==> src/rtl/grid_lookup_arbiter.sv <==
// grid_lookup_arbiter: round-robin sharing of one pixel-to-grid converter
// between N_REQ requesters. A grant registers the winner's pixel position
// onto gz_pos_*, acks the winner for one cycle, and the result returns on
// the shared rsp bus two edges after the grant, tagged by one-hot rsp_valid.
// Optional feature macro: GRID_ARB_PRIO0_EN (requester 0 gets fixed top
// priority; round-robin among the rest).
module grid_lookup_arbiter #(
  parameter int N_REQ    = 4,
  parameter int GRID_X_W = 6,
  parameter int GRID_Y_W = 5
) (
  input  logic                  clk,
  input  logic                  rst,
  input  logic [N_REQ-1:0]      req,
  input  logic [N_REQ*11-1:0]   req_h,
  input  logic [N_REQ*10-1:0]   req_v,
  output logic [N_REQ-1:0]      ack,
  output logic [N_REQ-1:0]      rsp_valid,
  output logic [GRID_X_W-1:0]   rsp_grid_x,
  output logic [GRID_Y_W-1:0]   rsp_grid_y,
  output logic [10:0]           gz_pos_h,
  output logic [9:0]            gz_pos_v,
  input  logic [GRID_X_W-1:0]   gz_grid_x,
  input  logic [GRID_Y_W-1:0]   gz_grid_y
);

  localparam int PW = (N_REQ > 1) ? $clog2(N_REQ) : 1;

  logic [N_REQ-1:0]    ack_q;
  logic [PW-1:0]       ptr_q, ptr_d;
  logic [10:0]         gz_pos_h_q;
  logic [9:0]          gz_pos_v_q;
  logic                s1_v_q, s2_v_q;
  logic [PW-1:0]       s1_idx_q, s2_idx_q;
  logic [N_REQ-1:0]    rsp_valid_q;
  logic [GRID_X_W-1:0] rsp_grid_x_q;
  logic [GRID_Y_W-1:0] rsp_grid_y_q;

  logic [N_REQ-1:0]    elig;
  logic                grant_v;
  logic [PW-1:0]       grant_idx;
  logic [N_REQ-1:0]    grant_oh;
  logic [N_REQ-1:0]    s2_oh;
  logic [10:0]         win_h;
  logic [9:0]          win_v;

  assign ack        = ack_q;
  assign rsp_valid  = rsp_valid_q;
  assign rsp_grid_x = rsp_grid_x_q;
  assign rsp_grid_y = rsp_grid_y_q;
  assign gz_pos_h   = gz_pos_h_q;
  assign gz_pos_v   = gz_pos_v_q;

  // Pick the winner: first eligible index after ptr, wrapping around.
  always_comb begin
    elig      = req & ~ack_q;
    grant_v   = 1'b0;
    grant_idx = '0;
    ptr_d     = ptr_q;
`ifdef GRID_ARB_PRIO0_EN
    if (elig[0]) begin
      grant_v   = 1'b1;
      grant_idx = '0;
    end else begin
      // Rotation covers 1..N_REQ-1 only, so ptr never holds 0 here and a
      // single subtraction is enough to wrap.
      for (int unsigned off = 1; off < N_REQ; off++) begin
        int unsigned cand;
        cand = int'(ptr_q) + off;
        if (cand > N_REQ - 1) cand = cand - (N_REQ - 1);
        if (!grant_v && elig[cand[PW-1:0]]) begin
          grant_v   = 1'b1;
          grant_idx = cand[PW-1:0];
        end
      end
      if (grant_v) ptr_d = grant_idx;
    end
`else
    for (int unsigned off = 1; off <= N_REQ; off++) begin
      int unsigned cand;
      cand = (int'(ptr_q) + off) % N_REQ;
      if (!grant_v && elig[cand[PW-1:0]]) begin
        grant_v   = 1'b1;
        grant_idx = cand[PW-1:0];
      end
    end
    if (grant_v) ptr_d = grant_idx;
`endif
  end

  // Decode winner and stage-2 tag into one-hot vectors; select winner position.
  always_comb begin
    grant_oh = '0;
    s2_oh    = '0;
    if (grant_v) grant_oh[grant_idx] = 1'b1;
    s2_oh[s2_idx_q] = 1'b1;
    win_h = req_h[11*int'(grant_idx) +: 11];
    win_v = req_v[10*int'(grant_idx) +: 10];
  end

  // Grant register: ack, pointer and converter position.
  always_ff @(posedge clk or posedge rst) begin
    if (rst) begin
      ack_q      <= '0;
      ptr_q      <= PW'(N_REQ - 1);
      gz_pos_h_q <= '0;
      gz_pos_v_q <= '0;
    end else begin
      ack_q <= grant_oh;
      ptr_q <= ptr_d;
      if (grant_v) begin
        gz_pos_h_q <= win_h;
        gz_pos_v_q <= win_v;
      end
    end
  end

  // Two-stage tag pipeline tracking which requester owns the converter result.
  always_ff @(posedge clk or posedge rst) begin
    if (rst) begin
      s1_v_q   <= 1'b0;
      s1_idx_q <= '0;
      s2_v_q   <= 1'b0;
      s2_idx_q <= '0;
    end else begin
      s1_v_q   <= grant_v;
      s1_idx_q <= grant_idx;
      s2_v_q   <= s1_v_q;
      s2_idx_q <= s1_idx_q;
    end
  end

  // Response register: capture converter output when a tagged result is due.
  always_ff @(posedge clk or posedge rst) begin
    if (rst) begin
      rsp_valid_q  <= '0;
      rsp_grid_x_q <= '0;
      rsp_grid_y_q <= '0;
    end else begin
      rsp_valid_q <= s2_v_q ? s2_oh : '0;
      if (s2_v_q) begin
        rsp_grid_x_q <= gz_grid_x;
        rsp_grid_y_q <= gz_grid_y;
      end
    end
  end

endmodule

==> config.mk <==
export PLATFORM = asap7
export DESIGN_NAME = grid_lookup_arbiter
export DESIGN_NICKNAME = d
export VERILOG_FILES = /design/src/rtl/grid_lookup_arbiter.sv
export SDC_FILE = /design/constraint.sdc
export NUM_CORES = 1
export LEC_CHECK = 0
export BUFFER_PORTS_ARGS = -buffer_cell BUFx2_ASAP7_75t_R
export CAP_MARGIN = 20
export CORE_UTILIZATION = 30
export CORNER = TC
export DETAILED_ROUTE_END_ITERATION = 16
export GPL_ROUTABILITY_DRIVEN = 1
export HOLD_SLACK_MARGIN = 3.0
export MAX_ROUTING_LAYER = M5
export PLACE_DENSITY = 0.6
export SETUP_SLACK_MARGIN = 2.0
export SYNTH_ARGS = -nofsm -noshare
export SYNTH_HDL_FRONTEND = slang
export SYNTH_SLANG_ARGS = --single-unit
==> constraint.sdc <==
# times in ps, capacitances in fF
create_clock -name clk -period 300 [get_ports clk]
set_input_delay 45 -clock clk [delete_from_list [all_inputs] [get_ports clk]]
set_output_delay 45 -clock clk [all_outputs]
set_load 2 [all_outputs]
# Word-level counts from Yosys, hierarchy flattened
# Index checks and enable logic that the tools add are counted.
# totals
ff_bits,48
latch_bits,0
ram_bits,0
mem_bits_ro,0
in_bits,101
output_inout_bits,40
word_cells,59
mem_count,0
# op_classes
n_addsub,4
mul,2
div,0
n_lt_le_gt_ge,8
eq_ne,0
shift,2
n_mux,22
n_bitwise,2
reduce_logical,8
# ops
op,n
variable part select 44 x 7 -> 11 bit,1
variable part select 40 x 7 -> 10 bit,1
< comparator 2 x 3 -> 1 bit (second input constant),6
2-to-1 mux 1 bit,10
binary-select mux 1 bit (select 2 bit),4
2-to-1 mux 2 bit,4
2-to-1 mux 4 bit,2
multiplier 4 x 2 -> 6 bit (first input constant),1
logical AND 1 bit,5
multiplier 3 x 2 -> 5 bit (first input constant),1
adder 2 x 1 -> 2 bit (second input constant),2
adder 2 bit (second input constant),2
bitwise AND 4 bit,1
demux 1 bit (select 2 bit),2
greater-or-equal comparator 2 x 1 -> 1 bit (second input constant),2
NOT 4 bit,1
logical NOT 1 bit,3

# Logic depth before layout (Yosys ltp)
# Gate-level depths: netlist (run 1).
# depth
word_depth,19
mapped_depth,8
ltp_nobuf,7

# Least setup slack after synthesis (run 1)
# Ideal clock, no wire load.
# synth_timing
kind,register to register
from,register ptr_q[1]
to,register gz_pos_h_q[3] (netlist: gz_pos_h[3])
setup_ps,8.5
t_arrival_ps,275.6
required_time_ps,291.5
setup_slack_ps,15.9
path_stages_with_launch,9
n_path_buf,1
period_less_slack_ps,284.1
path_cell_list,DFFASRHQNx1 > AND3x1 > AO21x1 > AOI21x1 > AND2x4 > INVx4 > BUFx4f > AO21x1 > AO222x2
# synth_between
elab_chain_len,15
word_cells_on_any_way,28
cone_classes,add/sub: 4; mul: 1; shift: 1; mux: 16; reduce/logical: 6
# synth_rtl
element,line,source
from (decl),30,"logic [PW-1:0] ptr_q, ptr_d;"
from (signal assigned),105,ptr_q <= PW'(N_REQ - 1);
from (signal assigned),110,ptr_q <= ptr_d;
adder 2 x 1 -> 2 bit,81,cand = (int'(ptr_q) + off) % N_REQ;
binary-select mux 1 bit (select 2 bit),82,if (!grant_v && elig[cand[PW-1:0]]) begin
2-to-1 mux 1 bit (implied by the code),82,
2-to-1 mux 1 bit,82,
logical NOT 1 bit,82,
logical AND 1 bit,82,
2-to-1 mux 1 bit,82,
logical NOT 1 bit,82,
logical AND 1 bit,82,
2-to-1 mux 1 bit,82,
logical NOT 1 bit,82,
logical AND 1 bit,82,
2-to-1 mux 2 bit,82,
multiplier 4 x 2 -> 6 bit,97,win_h = req_h[11*int'(grant_idx) +: 11];
variable part select 44 x 7 -> 11 bit,97,
to (signal assigned),112,gz_pos_h_q <= win_h;
to (decl),31,logic [10:0] gz_pos_h_q;
# Parallel ways exist; a longest one is shown, timed or not. The select of a mux whose other input is x is not followed.
# A chain may end at the register's enable or synchronous reset.

# Worst setup path after layout (run 1)
# layout_timing
from,register ptr_q[1]
to,register gz_pos_v_q[3] (netlist: gz_pos_v[3])
# layout_between
elab_chain_len,15
word_cells_on_any_way,28
cone_classes,add/sub: 4; mul: 1; shift: 1; mux: 16; reduce/logical: 6
# layout_rtl
element,line,source
adder 2 x 1 -> 2 bit,81,
binary-select mux 1 bit (select 2 bit),82,
2-to-1 mux 1 bit (implied by the code),82,
2-to-1 mux 1 bit,82,
logical NOT 1 bit,82,
logical AND 1 bit,82,
2-to-1 mux 1 bit,82,
logical NOT 1 bit,82,
logical AND 1 bit,82,
2-to-1 mux 1 bit,82,
logical NOT 1 bit,82,
logical AND 1 bit,82,
2-to-1 mux 2 bit,82,
multiplier 3 x 2 -> 5 bit,98,win_v = req_v[10*int'(grant_idx) +: 10];
variable part select 40 x 7 -> 10 bit,98,
to (signal assigned),113,gz_pos_v_q <= win_v;
to (decl),32,logic [9:0] gz_pos_v_q;
# Parallel ways exist; a longest one is shown, timed or not. The select of a mux whose other input is x is not followed.

==> results.py, run 1 <==
metrics = {
    "final_layout": {
        "drive_gt1_share_pct": 44.0,
        "final_util_pct": 42.7,
        "nNetsFinal": 596,
        "num_antenna_cells": 0,
        "nFillCells": 704,
        "fin_area_um2": 55.2,
        "areaGrowthSynthToFinish_pct": 40.6,
    },
    "synth": {
        "synthesis.area_um2": 39.3,
        "synth-warning-count": 1,
        "ys_ff_latch": 48,
        "async_flop_share_pct": 100,
        "synth_top_area_share_pct": 46.3,
        "yosysMostFrequentCell": "AO21x1",
        "synth_ff_type": "DFFASRHQNx1",
        "ys_top_cells_by_count": "AO21x1 (57), INVx1 (50), AND3x1 (48), DFFASRHQNx1 (48), AND2x2 (31)",
        "netlist-cell-type-count": 20,
        "ys_seq_area_share_pct": 46.3,
        "synthTopCellsByArea": "DFFASRHQNx1 (46%), AO21x1 (13%), AND3x1 (11%), AND2x2 (6.9%), AO221x1 (5.6%)",
        "synth.largest_area_cell": "DFFASRHQNx1",
        "avgSynthCellArea_um2": 0.133,
        "synthCells": 296,
    },
    "cts": {
        "cts_num_sinks": 48,
        "clk_latency_ps": 59,
        "cts_buffers": 5,
        "clkTransAtPathRegs_ps": 29,
        "cts_tree": "built",
        "htree_levels": 2,
        "cts.repair.resized": 0,
        "root_buffer": "BUFx4",
        "clock_path_buffers": 2,
    },
    "grt": {
        "grt_pass1_vias": 3440,
        "gr-usage-m3_pct": 13.5,
        "m4_usage_pct": 3.48,
        "grt_max_degree": 45,
        "grt_first_pass_wirelength_um": 1600,
        "grt_use_total_pct": 8.99,
        "grt_overflow_total": 0,
        "grt_busiest_layer": "M2",
        "m2_usage_pct": 14.6,
    },
    "pwr": {
        "p_sw_uw": 424,
        "intPower_uw": 656,
        "p_leak_nw": 37.2,
        "clockPowerShare_pct": 9.3,
        "switching_share_pct": 39.2,
        "pwr-share-comb_pct": 60.1,
        "p_seq_share_pct": 30.5,
        "peakVddDrop_v": 0.00438,
        "power.density_mw_per_mm2": 19600,
    },
    "die": {
        "start_util_pct": 30.4,
        "coreArea_um2": 129,
        "die_w_um": 13.4,
        "dieArea_um2": 181,
        "fp.dieH_um": 13.4,
        "std_cell_rows": 42,
        "io_pins": 141,
    },
    "sta": {
        "fmax_mhz": 3400,
        "setup-tns-final_ps": 0,
        "finalHoldViolations": 0,
        "finalMaxSlewViolations": 0,
        "max_slew.worst_pin.slew_ps": 121,
        "whs_ps": 7.63,
        "period_share_pct": 98.0,
        "setup_violations": 0,
        "rsz0062_at_grt": "yes",
        "skew_ps": 4.42,
        "worst_slew_margin_rel_pct": 62.2,
        "fin_crit_ps": 294,
    },
    "flow_run": {
        "maxCapViolCount": 0,
    },
    "worst_setup_path": {
        "crit_path_start_kind": "flip-flop",
        "path_class": "reg -> reg",
        "worstPathArrival_ps": 347,
        "cp.required_ps": 353,
        "cp_max_fo": 42,
        "endpoint_kind": "flip-flop",
        "worst-r2r-cell-count": 7,
    },
    "detailed_routing": {
        "wirelength_um": 1020,
        "drtIter0Drc": 92,
        "wl_per_cell_um": 1.76,
        "ant_nets": 0,
        "firstDrtPassIters": 3,
        "via_count": 3419,
        "vias_per_cell": 5.89,
        "drc": 0,
    },
    "placement": {
        "io_buffers": 140,
        "placed_cell_area_um2": 53.4,
        "dp_hpwl_um": 795,
        "place.gp.congestion": 0.586,
    },
    "min_path": {
        "min_path_type": "in -> async",
    },
    "outcome": {
        "status": "finished clean",
    },
}
through the flow:
stage / std cells / power (mW) / setup slack [ps]
6_report: 580 / 1.08 / 6.00
5_1_grt: 580 / 1.13 / 1.83
4_1_cts: 574 / 1.08 / 10.3
3_5_place_dp: 558 / 0.979 / 12.7
3_3_place_gp: 558 / 0.973 / 16.6
2_1_floorplan: 343 / 0.849 / 15.9
flip-flops by register name, summed over array words and instances, names as in the netlist:
signal / count
s1_idx_q: 2
rsp_grid_x: 6
s2_v_q: 1
s1_v_q: 1
rsp_grid_y: 5
ack: 4
rsp_valid: 4
s2_idx_q: 2
gz_pos_h: 11
ptr_q: 2
gz_pos_v: 10
critical path, cell delays in order, from the launching register on:
cell and delay, ps:
DFFASRHQNx1 79, AND3x1 33, AO21x1 18, AOI21x1 15, BUFx6f 28, AND3x1 32, AO21x1 21, AO222x2 41
what timing repair did:
item / in CTS / in global routing
endpoints found under the hold margin: 8 / 3
hold buffers: 8 / 3
setup buffers: 0 / 3
setup endpoints to repair: 0 / 18
final cells by class:
type	instances	area, µm²	share of cell area (%)
inverter	51	2.29	4.14
timing repair buffer	166	12.4	22.5
tap	84	2.45	4.44
clock buffer	5	0.510	0.924
clock inverter	3	0.277	0.502
sequential	48	18.2	32.9
multi-input combinational	175	17.0	30.7
tie	48	2.10	3.80
power by group through the flow:
stage	sequential, mW	combinational [mW]	clock, mW
3_5_place_dp	0.337	0.642	0
5_1_grt	0.334	0.683	0.109
2_1_floorplan	0.336	0.514	0
6_report	0.330	0.649	0.101
4_1_cts	0.331	0.645	0.103
3_3_place_gp	0.336	0.637	0
cell usage in the layout (no fill, tap or decap), types with 3 or more instances in the layout:
cell type    count
AO21x1          57
AND2x2          31
TIEHIx1         48
AND3x1          48
OA21x2           3
AO222x2          6
NAND2x1          5
BUFx4            5
BUFx3           13
BUFx2          151
INVx1           49
DFFASRHQNx1     48
AO221x1         15
logic make-up after synthesis:
kind of cell / Yosys count / share of synthesized area (%)
and+or+nand+nor: 91 / 20.6
other: 1 / 0.111
DFF: 48 / 46.3
buffers and inverters: 72 / 10.4
AOI/OAI and AO/OA: 84 / 22.6
worst paths after layout:
path / to / startpoint / slack (ps)
min: rsp_grid_y[0] / rst / 8
max: gz_pos_v[3] / ptr_q[1] / 6
min reg2reg: s2_v_q / s1_v_q / 44
max reg2reg: gz_pos_v[3] / ptr_q[1] / 6
min in group clk: rsp_grid_y[3] / gz_grid_y[3] / 19
max in group asynchronous: gz_pos_h[2] / rst / 208
layer usage:
layer | share of wire [%] | wire, µm | vias to the layer above
M7 | 0 | 0 | -
M5 | 5.4 | 55 | 0
M2 | 38 | 390 | 1797
M3 | 45 | 464 | 208
M6 | 0 | 0 | 0
M1 | - | - | 1348
M4 | 11 | 110 | 66
Power figures use the tool's default switching activity.
==> run 2: changes to the inputs <==
--- a/config.mk
+++ b/config.mk
@@ -5,15 +5,15 @@
 export SDC_FILE = /design/constraint.sdc
 export NUM_CORES = 1
 export LEC_CHECK = 0
-export BUFFER_PORTS_ARGS = -buffer_cell BUFx2_ASAP7_75t_R
 export CAP_MARGIN = 20
 export CORE_UTILIZATION = 30
 export CORNER = TC
 export DETAILED_ROUTE_END_ITERATION = 16
+export DONT_BUFFER_PORTS = 1
 export GPL_ROUTABILITY_DRIVEN = 1
 export HOLD_SLACK_MARGIN = 3.0
 export MAX_ROUTING_LAYER = M5
-export PLACE_DENSITY = 0.6
+export PLACE_DENSITY = 0.5
 export SETUP_SLACK_MARGIN = 2.0
 export SYNTH_ARGS = -nofsm -noshare
 export SYNTH_HDL_FRONTEND = slang
==> run 2 against run 1 <==
Against the previous run: combinational power shrank 14%; power shrank 8.1%; first-iteration DRC count grew 33%; utilization shrank 7.5 points; register-to-register slack gained 7 ps; count of clock-buffer cells in the layout is the same; highest routed layer unchanged; sequential cell count is the same; clock power is essentially flat; fmax grew 2.5%.
==> results.py, run 2 (synthesis results as in run 1) <==
metrics = {
    "placement": {
        "dp_cells": 415,
        "io_buffers": 0,
        "post-place-ws_ps": 8.60,
        "placed_cell_area_um2": 43.0,
        "place.gp.congestion": 0.579,
        "dp_hpwl_um": 721,
    },
    "grt": {
        "grt_max_degree": 45,
        "grt_use_total_pct": 8.23,
        "grt_overflow_total": 0,
        "grt_first_pass_wirelength_um": 1420,
        "grt_pass1_vias": 2714,
    },
    "sta": {
        "finalHoldViolations": 0,
        "fin_crit_ps": 287,
        "worst_slew_margin_rel_pct": 53.7,
        "period_share_pct": 95.6,
        "whs_ps": 6.28,
        "setup-tns-final_ps": 0,
        "skew_ps": 5.04,
        "fmax_mhz": 3490,
        "finalMaxSlewViolations": 0,
        "setup_violations": 0,
        "rsz0062_at_grt": "no",
        "layout_setup_ws_ps": 13.3,
        "max_slew.worst_pin.slew_ps": 148,
    },
    "detailed_routing": {
        "drtIter0Drc": 122,
        "wl_per_cell_um": 2.15,
        "vias_per_cell": 6.57,
        "wirelength_um": 963,
        "ant_nets": 0,
        "firstDrtPassIters": 4,
        "drc": 0,
        "via_count": 2935,
    },
    "worst_setup_path": {
        "crit_top_cell": "AO21x1",
        "crit_path_start_kind": "flip-flop",
        "path_class": "reg -> reg",
        "slowest_delay_ps": 78,
        "r2r_setup_slack_ps": 13,
        "cp_max_fo": 42,
        "cp.required_ps": 341,
        "path_cells": "AND2x4, AO21x1, AOI21x1, BUFx6f, AND3x1, AO21x1, AO221x1",
        "reg2reg_to": "gz_pos_v[6]",
        "endpoint_kind": "flip-flop",
        "worstPathArrival_ps": 328,
        "worst-r2r-cell-count": 7,
        "r2r_start": "ack[3]",
        "cp_slowest_cell": "DFFASRHQNx1",
        "cp-startpoint": "ack[3]",
        "crit_end": "gz_pos_v[6]",
    },
    "die": {
        "coreArea_um2": 129,
        "io_pins": 141,
        "start_util_pct": 30.4,
        "die_w_um": 13.4,
        "std_cell_rows": 42,
        "fp.dieH_um": 13.4,
        "dieArea_um2": 181,
    },
    "flow_run": {
        "maxCapViolCount": 0,
    },
    "pwr": {
        "power.density_mw_per_mm2": 21800,
        "p_leak_nw": 27.8,
        "peakVddDrop_v": 0.00581,
        "power_uw": 993,
    },
    "cts": {
        "cts_buffers": 5,
        "htree_levels": 2,
        "clock_path_buffers": 2,
        "root_buffer": "BUFx4",
        "clk_latency_ps": 60,
        "cts_num_sinks": 48,
        "cts_tree": "built",
        "clkTransAtPathRegs_ps": 31,
    },
    "final_layout": {
        "final_util_pct": 35.2,
        "largest_reg_flops": 11,
        "final_common_cell": "AO21x1",
        "areaGrowthSynthToFinish_pct": 15.9,
        "fin_area_um2": 45.5,
        "drive_gt1_share_pct": 23.4,
        "nNetsFinal": 463,
        "num_antenna_cells": 0,
        "layout_common_cells": "AO21x1 (57), INVx1 (49), AND3x1 (48), DFFASRHQNx1 (48), TIEHIx1 (48)",
        "fin_cells": 447,
    },
    "outcome": {
        "status": "finished clean",
    },
    "min_path": {
        "min_path_type": "in -> reg",
    },
}
==> run 2: cell types whose count changed in the layout (fill, tap and decap cells not counted) <==
| cell | delta |
|---|---|
| INVx6 | -1 |
| INVx5 | +3 |
| BUFx2 | -128 |
| INVx4 | -2 |
| BUFx3 | -6 |
| BUFx6f | +1 |
==> run 2: worst min path at each step <==
stage	from	to	slack, ps	cells after the start
after floorplan	s1_idx_q[0]	s2_idx_q[0]	47	1
after global placement	s1_v_q	s2_v_q	47	1
after detailed placement	s1_idx_q[1]	s2_idx_q[1]	47	1
after CTS	req_h[39]	gz_pos_h[6]	5	2
after global routing	req_v[30]	gz_pos_v[0]	4	2
final	req_h[40]	gz_pos_h[7]	6	2
==> run 2: per-layer routing <==
layer  GRT usage [%]  vias to the layer above  wire, µm
M7                 -                        -         0
M6                 -                        0         0
M5              3.62                        0        96
M4              3.42                       65       129
M3              10.3                      243       370
M2              14.2                     1545       367
M1                 -                     1082         -
==> run 2: timing repair <==
item / CTS / global route
hold buffers: 23 / 0
setup buffers: 0 / 1
setup endpoints to repair: 0 / 21
endpoints found under the hold margin: 39 / 0
gates resized for setup: 0 / 1
==> run 2: worst max-delay path: cells and delay by family (launching register included) <==
kind,cells,cell delay [ps]
buf+inv,1,37
compound gates,4,83
flops,1,78
simple gates,2,63
==> run 2: final cells by class <==
class	instances	area, µm²
tie	48	2.10
timing repair buffer	33	2.73
clock inverter	3	0.277
multi-input combinational	175	17.0
inverter	51	2.30
clock buffer	5	0.510
fill	641	83.7
sequential	48	18.2
tap	84	2.45
==> run 2: report_power, final <==
part / internal, mW / switching, mW
Clock: 0.0361 / 0.0672
Sequential: 0.296 / 0.0349
Combinational: 0.258 / 0.301
==> run 3: changes to the inputs <==
--- a/config.mk
+++ b/config.mk
@@ -8,12 +8,13 @@
 export CAP_MARGIN = 20
 export CORE_UTILIZATION = 30
 export CORNER = TC
+export CTS_BUF_LIST = BUFx4_ASAP7_75t_R
 export DETAILED_ROUTE_END_ITERATION = 16
 export DONT_BUFFER_PORTS = 1
 export GPL_ROUTABILITY_DRIVEN = 1
 export HOLD_SLACK_MARGIN = 3.0
-export MAX_ROUTING_LAYER = M5
 export PLACE_DENSITY = 0.5
+export RECOVER_POWER = 100
 export SETUP_SLACK_MARGIN = 2.0
 export SYNTH_ARGS = -nofsm -noshare
 export SYNTH_HDL_FRONTEND = slang
==> run 3 against run 2 <==
Against the previous run: critical path depth stayed put; sequential share of layout area hardly changed; worst setup slack worse by 0.63 ps; final cell count is 0.22% higher; routed wire length is 0.52% higher; final area hardly changed; critical path type unchanged; highest routed layer unchanged.
==> results.py, run 3 (synthesis results as in run 1) <==
metrics = {
    "sta": {
        "fin_crit_ps": 287,
        "worst_slew_margin_rel_pct": 15.2,
        "finalMaxSlewViolations": 0,
        "rsz0062_at_grt": "no",
        "period_share_pct": 95.8,
        "skew_ps": 5.14,
        "layout_setup_ws_ps": 12.6,
        "setup_violations": 0,
        "max_slew.worst_pin.slew_ps": 271,
        "fmax_mhz": 3480,
        "whs_ps": 6.95,
        "finalHoldViolations": 0,
        "setup-tns-final_ps": 0,
    },
    "final_layout": {
        "areaGrowthSynthToFinish_pct": 15.8,
        "drive_gt1_share_pct": 23.4,
        "final_common_cell": "AO21x1",
        "fin_cells": 448,
        "fin_area_um2": 45.5,
        "largest_reg_flops": 11,
        "nNetsFinal": 464,
        "layout_common_cells": "AO21x1 (57), INVx1 (50), AND3x1 (48), DFFASRHQNx1 (48), TIEHIx1 (48)",
        "num_antenna_cells": 0,
    },
    "grt": {
        "grt_max_degree": 45,
        "grt_overflow_total": 0,
        "grt_use_total_pct": 6.40,
        "grt_first_pass_wirelength_um": 1440,
        "grt_pass1_vias": 2771,
    },
    "worst_setup_path": {
        "path_class": "reg -> reg",
        "worstPathArrival_ps": 330,
        "crit_path_start_kind": "flip-flop",
        "endpoint_kind": "flip-flop",
        "cp_max_fo": 42,
        "critical-path-top-delay-family": "compound AO/OA/AOI/OAI gates",
        "path_cells": "AND2x4, AO21x1, AOI21x1, BUFx6f, AND3x1, AO21x1, AO221x1",
        "slowest_delay_ps": 78,
        "crit_top_cell": "AO21x1",
        "cp_num_buf_inv": 1,
        "cp.required_ps": 343,
        "cp_slowest_cell": "DFFASRHQNx1",
    },
    "placement": {
        "io_buffers": 0,
        "dp_cells": 415,
        "dp_hpwl_um": 721,
        "placed_cell_area_um2": 43.0,
        "place.gp.congestion": 0.557,
        "post-place-ws_ps": 8.71,
    },
    "cts": {
        "cts_tree": "built",
        "root_buffer": "BUFx4",
        "clkTransAtPathRegs_ps": 30,
        "cts_num_sinks": 48,
        "clock_path_buffers": 2,
        "htree_levels": 2,
        "cts_buffers": 5,
        "clk_latency_ps": 60,
    },
    "pwr": {
        "power.density_mw_per_mm2": 21800,
        "p_leak_nw": 27.6,
        "peakVddDrop_v": 0.00551,
    },
    "detailed_routing": {
        "dr.max_layer_used": "M5",
        "drtIter0Drc": 117,
        "firstDrtPassIters": 4,
        "vias_per_cell": 6.54,
        "ant_nets": 0,
        "wl_m2_um": 346,
        "wl_m3_um": 375,
        "drc": 0,
        "wl_per_cell_um": 2.16,
        "via_count": 2928,
        "routed-wl-m4_um": 149,
        "wirelength_um": 968,
    },
    "min_path": {
        "min_path_type": "in -> reg",
    },
    "outcome": {
        "status": "finished clean",
    },
    "die": {
        "fp.dieH_um": 13.4,
        "std_cell_rows": 42,
        "dieArea_um2": 181,
        "start_util_pct": 30.4,
        "io_pins": 141,
        "die_w_um": 13.4,
        "coreArea_um2": 129,
    },
    "flow_run": {
        "maxCapViolCount": 0,
    },
}
[run 3: cell count changes in the layout (fill, tap and decap cells not counted), sizes merged]
cell | before | now
BUF | 38 | 39
[run 3: path summary, 6_finish.rpt]
path,endpoint,slack [ps],from,cells after the start
max,gz_pos_h[9],13,ack[3],7
min,gz_pos_h[4],7,req_h[37],2
max reg2reg,gz_pos_h[9],13,ack[3],7
min reg2reg,s2_idx_q[1],45,s1_idx_q[1],1
max in group asynchronous,gz_pos_v[6],107,rst,3
min in group asynchronous,rsp_grid_y[1],45,rst,2
[run 3: where the power goes]
| part | internal, mW | switching [mW] |
|---|---|---|
| Combinational | 0.256 | 0.300 |
| Clock | 0.0361 | 0.0671 |
| Sequential | 0.296 | 0.0355 |
| Total | 0.589 | 0.402 |
[run 3: metal layers]
| layer | track usage, % | vias to the layer above |
|---|---|---|
| M3 | 10.8 | 266 |
| M5 | 3.71 | 0 |
| M1 | - | 1084 |
| M2 | 13.2 | 1511 |
| M6 | 0 | 0 |
| M4 | 4.33 | 67 |
| M7 | 0 | - |
[run 3: metrics by stage]
| step | total power [mW] | util, % |
|---|---|---|
| floorplan | 0.849 | - |
| detailed placement | 0.884 | 33.3 |
| CTS | 0.998 | 35.2 |
| global placement | 0.881 | 33.3 |
| global route | 1.04 | 35.2 |
| finish | 0.991 | 35.2 |
[run 3: timing repair]
action | CTS | global route
setup endpoints to repair | 0 | 19
hold buffers | 23 | 1
resized for setup | 0 | 1
endpoints found under the hold margin | 39 | 1
setup buffers | 0 | 1
[run 3: cell type report]
| type | count | area [µm²] |
|---|---|---|
| Tie cell | 48 | 2.10 |
| Inverter | 51 | 2.29 |
| Fill cell | 637 | 83.7 |
| Tap cell | 84 | 2.45 |
| Multi-Input combinational cell | 175 | 17.0 |
| Sequential cell | 48 | 18.2 |
| Clock inverter | 3 | 0.277 |
| Timing Repair Buffer | 34 | 2.70 |
| Clock buffer | 5 | 0.510 |
[run 3: worst register-to-register path: stages (launching register included)]
cell and delay [ps]:
DFFASRHQNx1 78, AND2x4 33, AO21x1 22, AOI21x1 18
BUFx6f 37, AND3x1 37, AO21x1 19, AO221x1 26
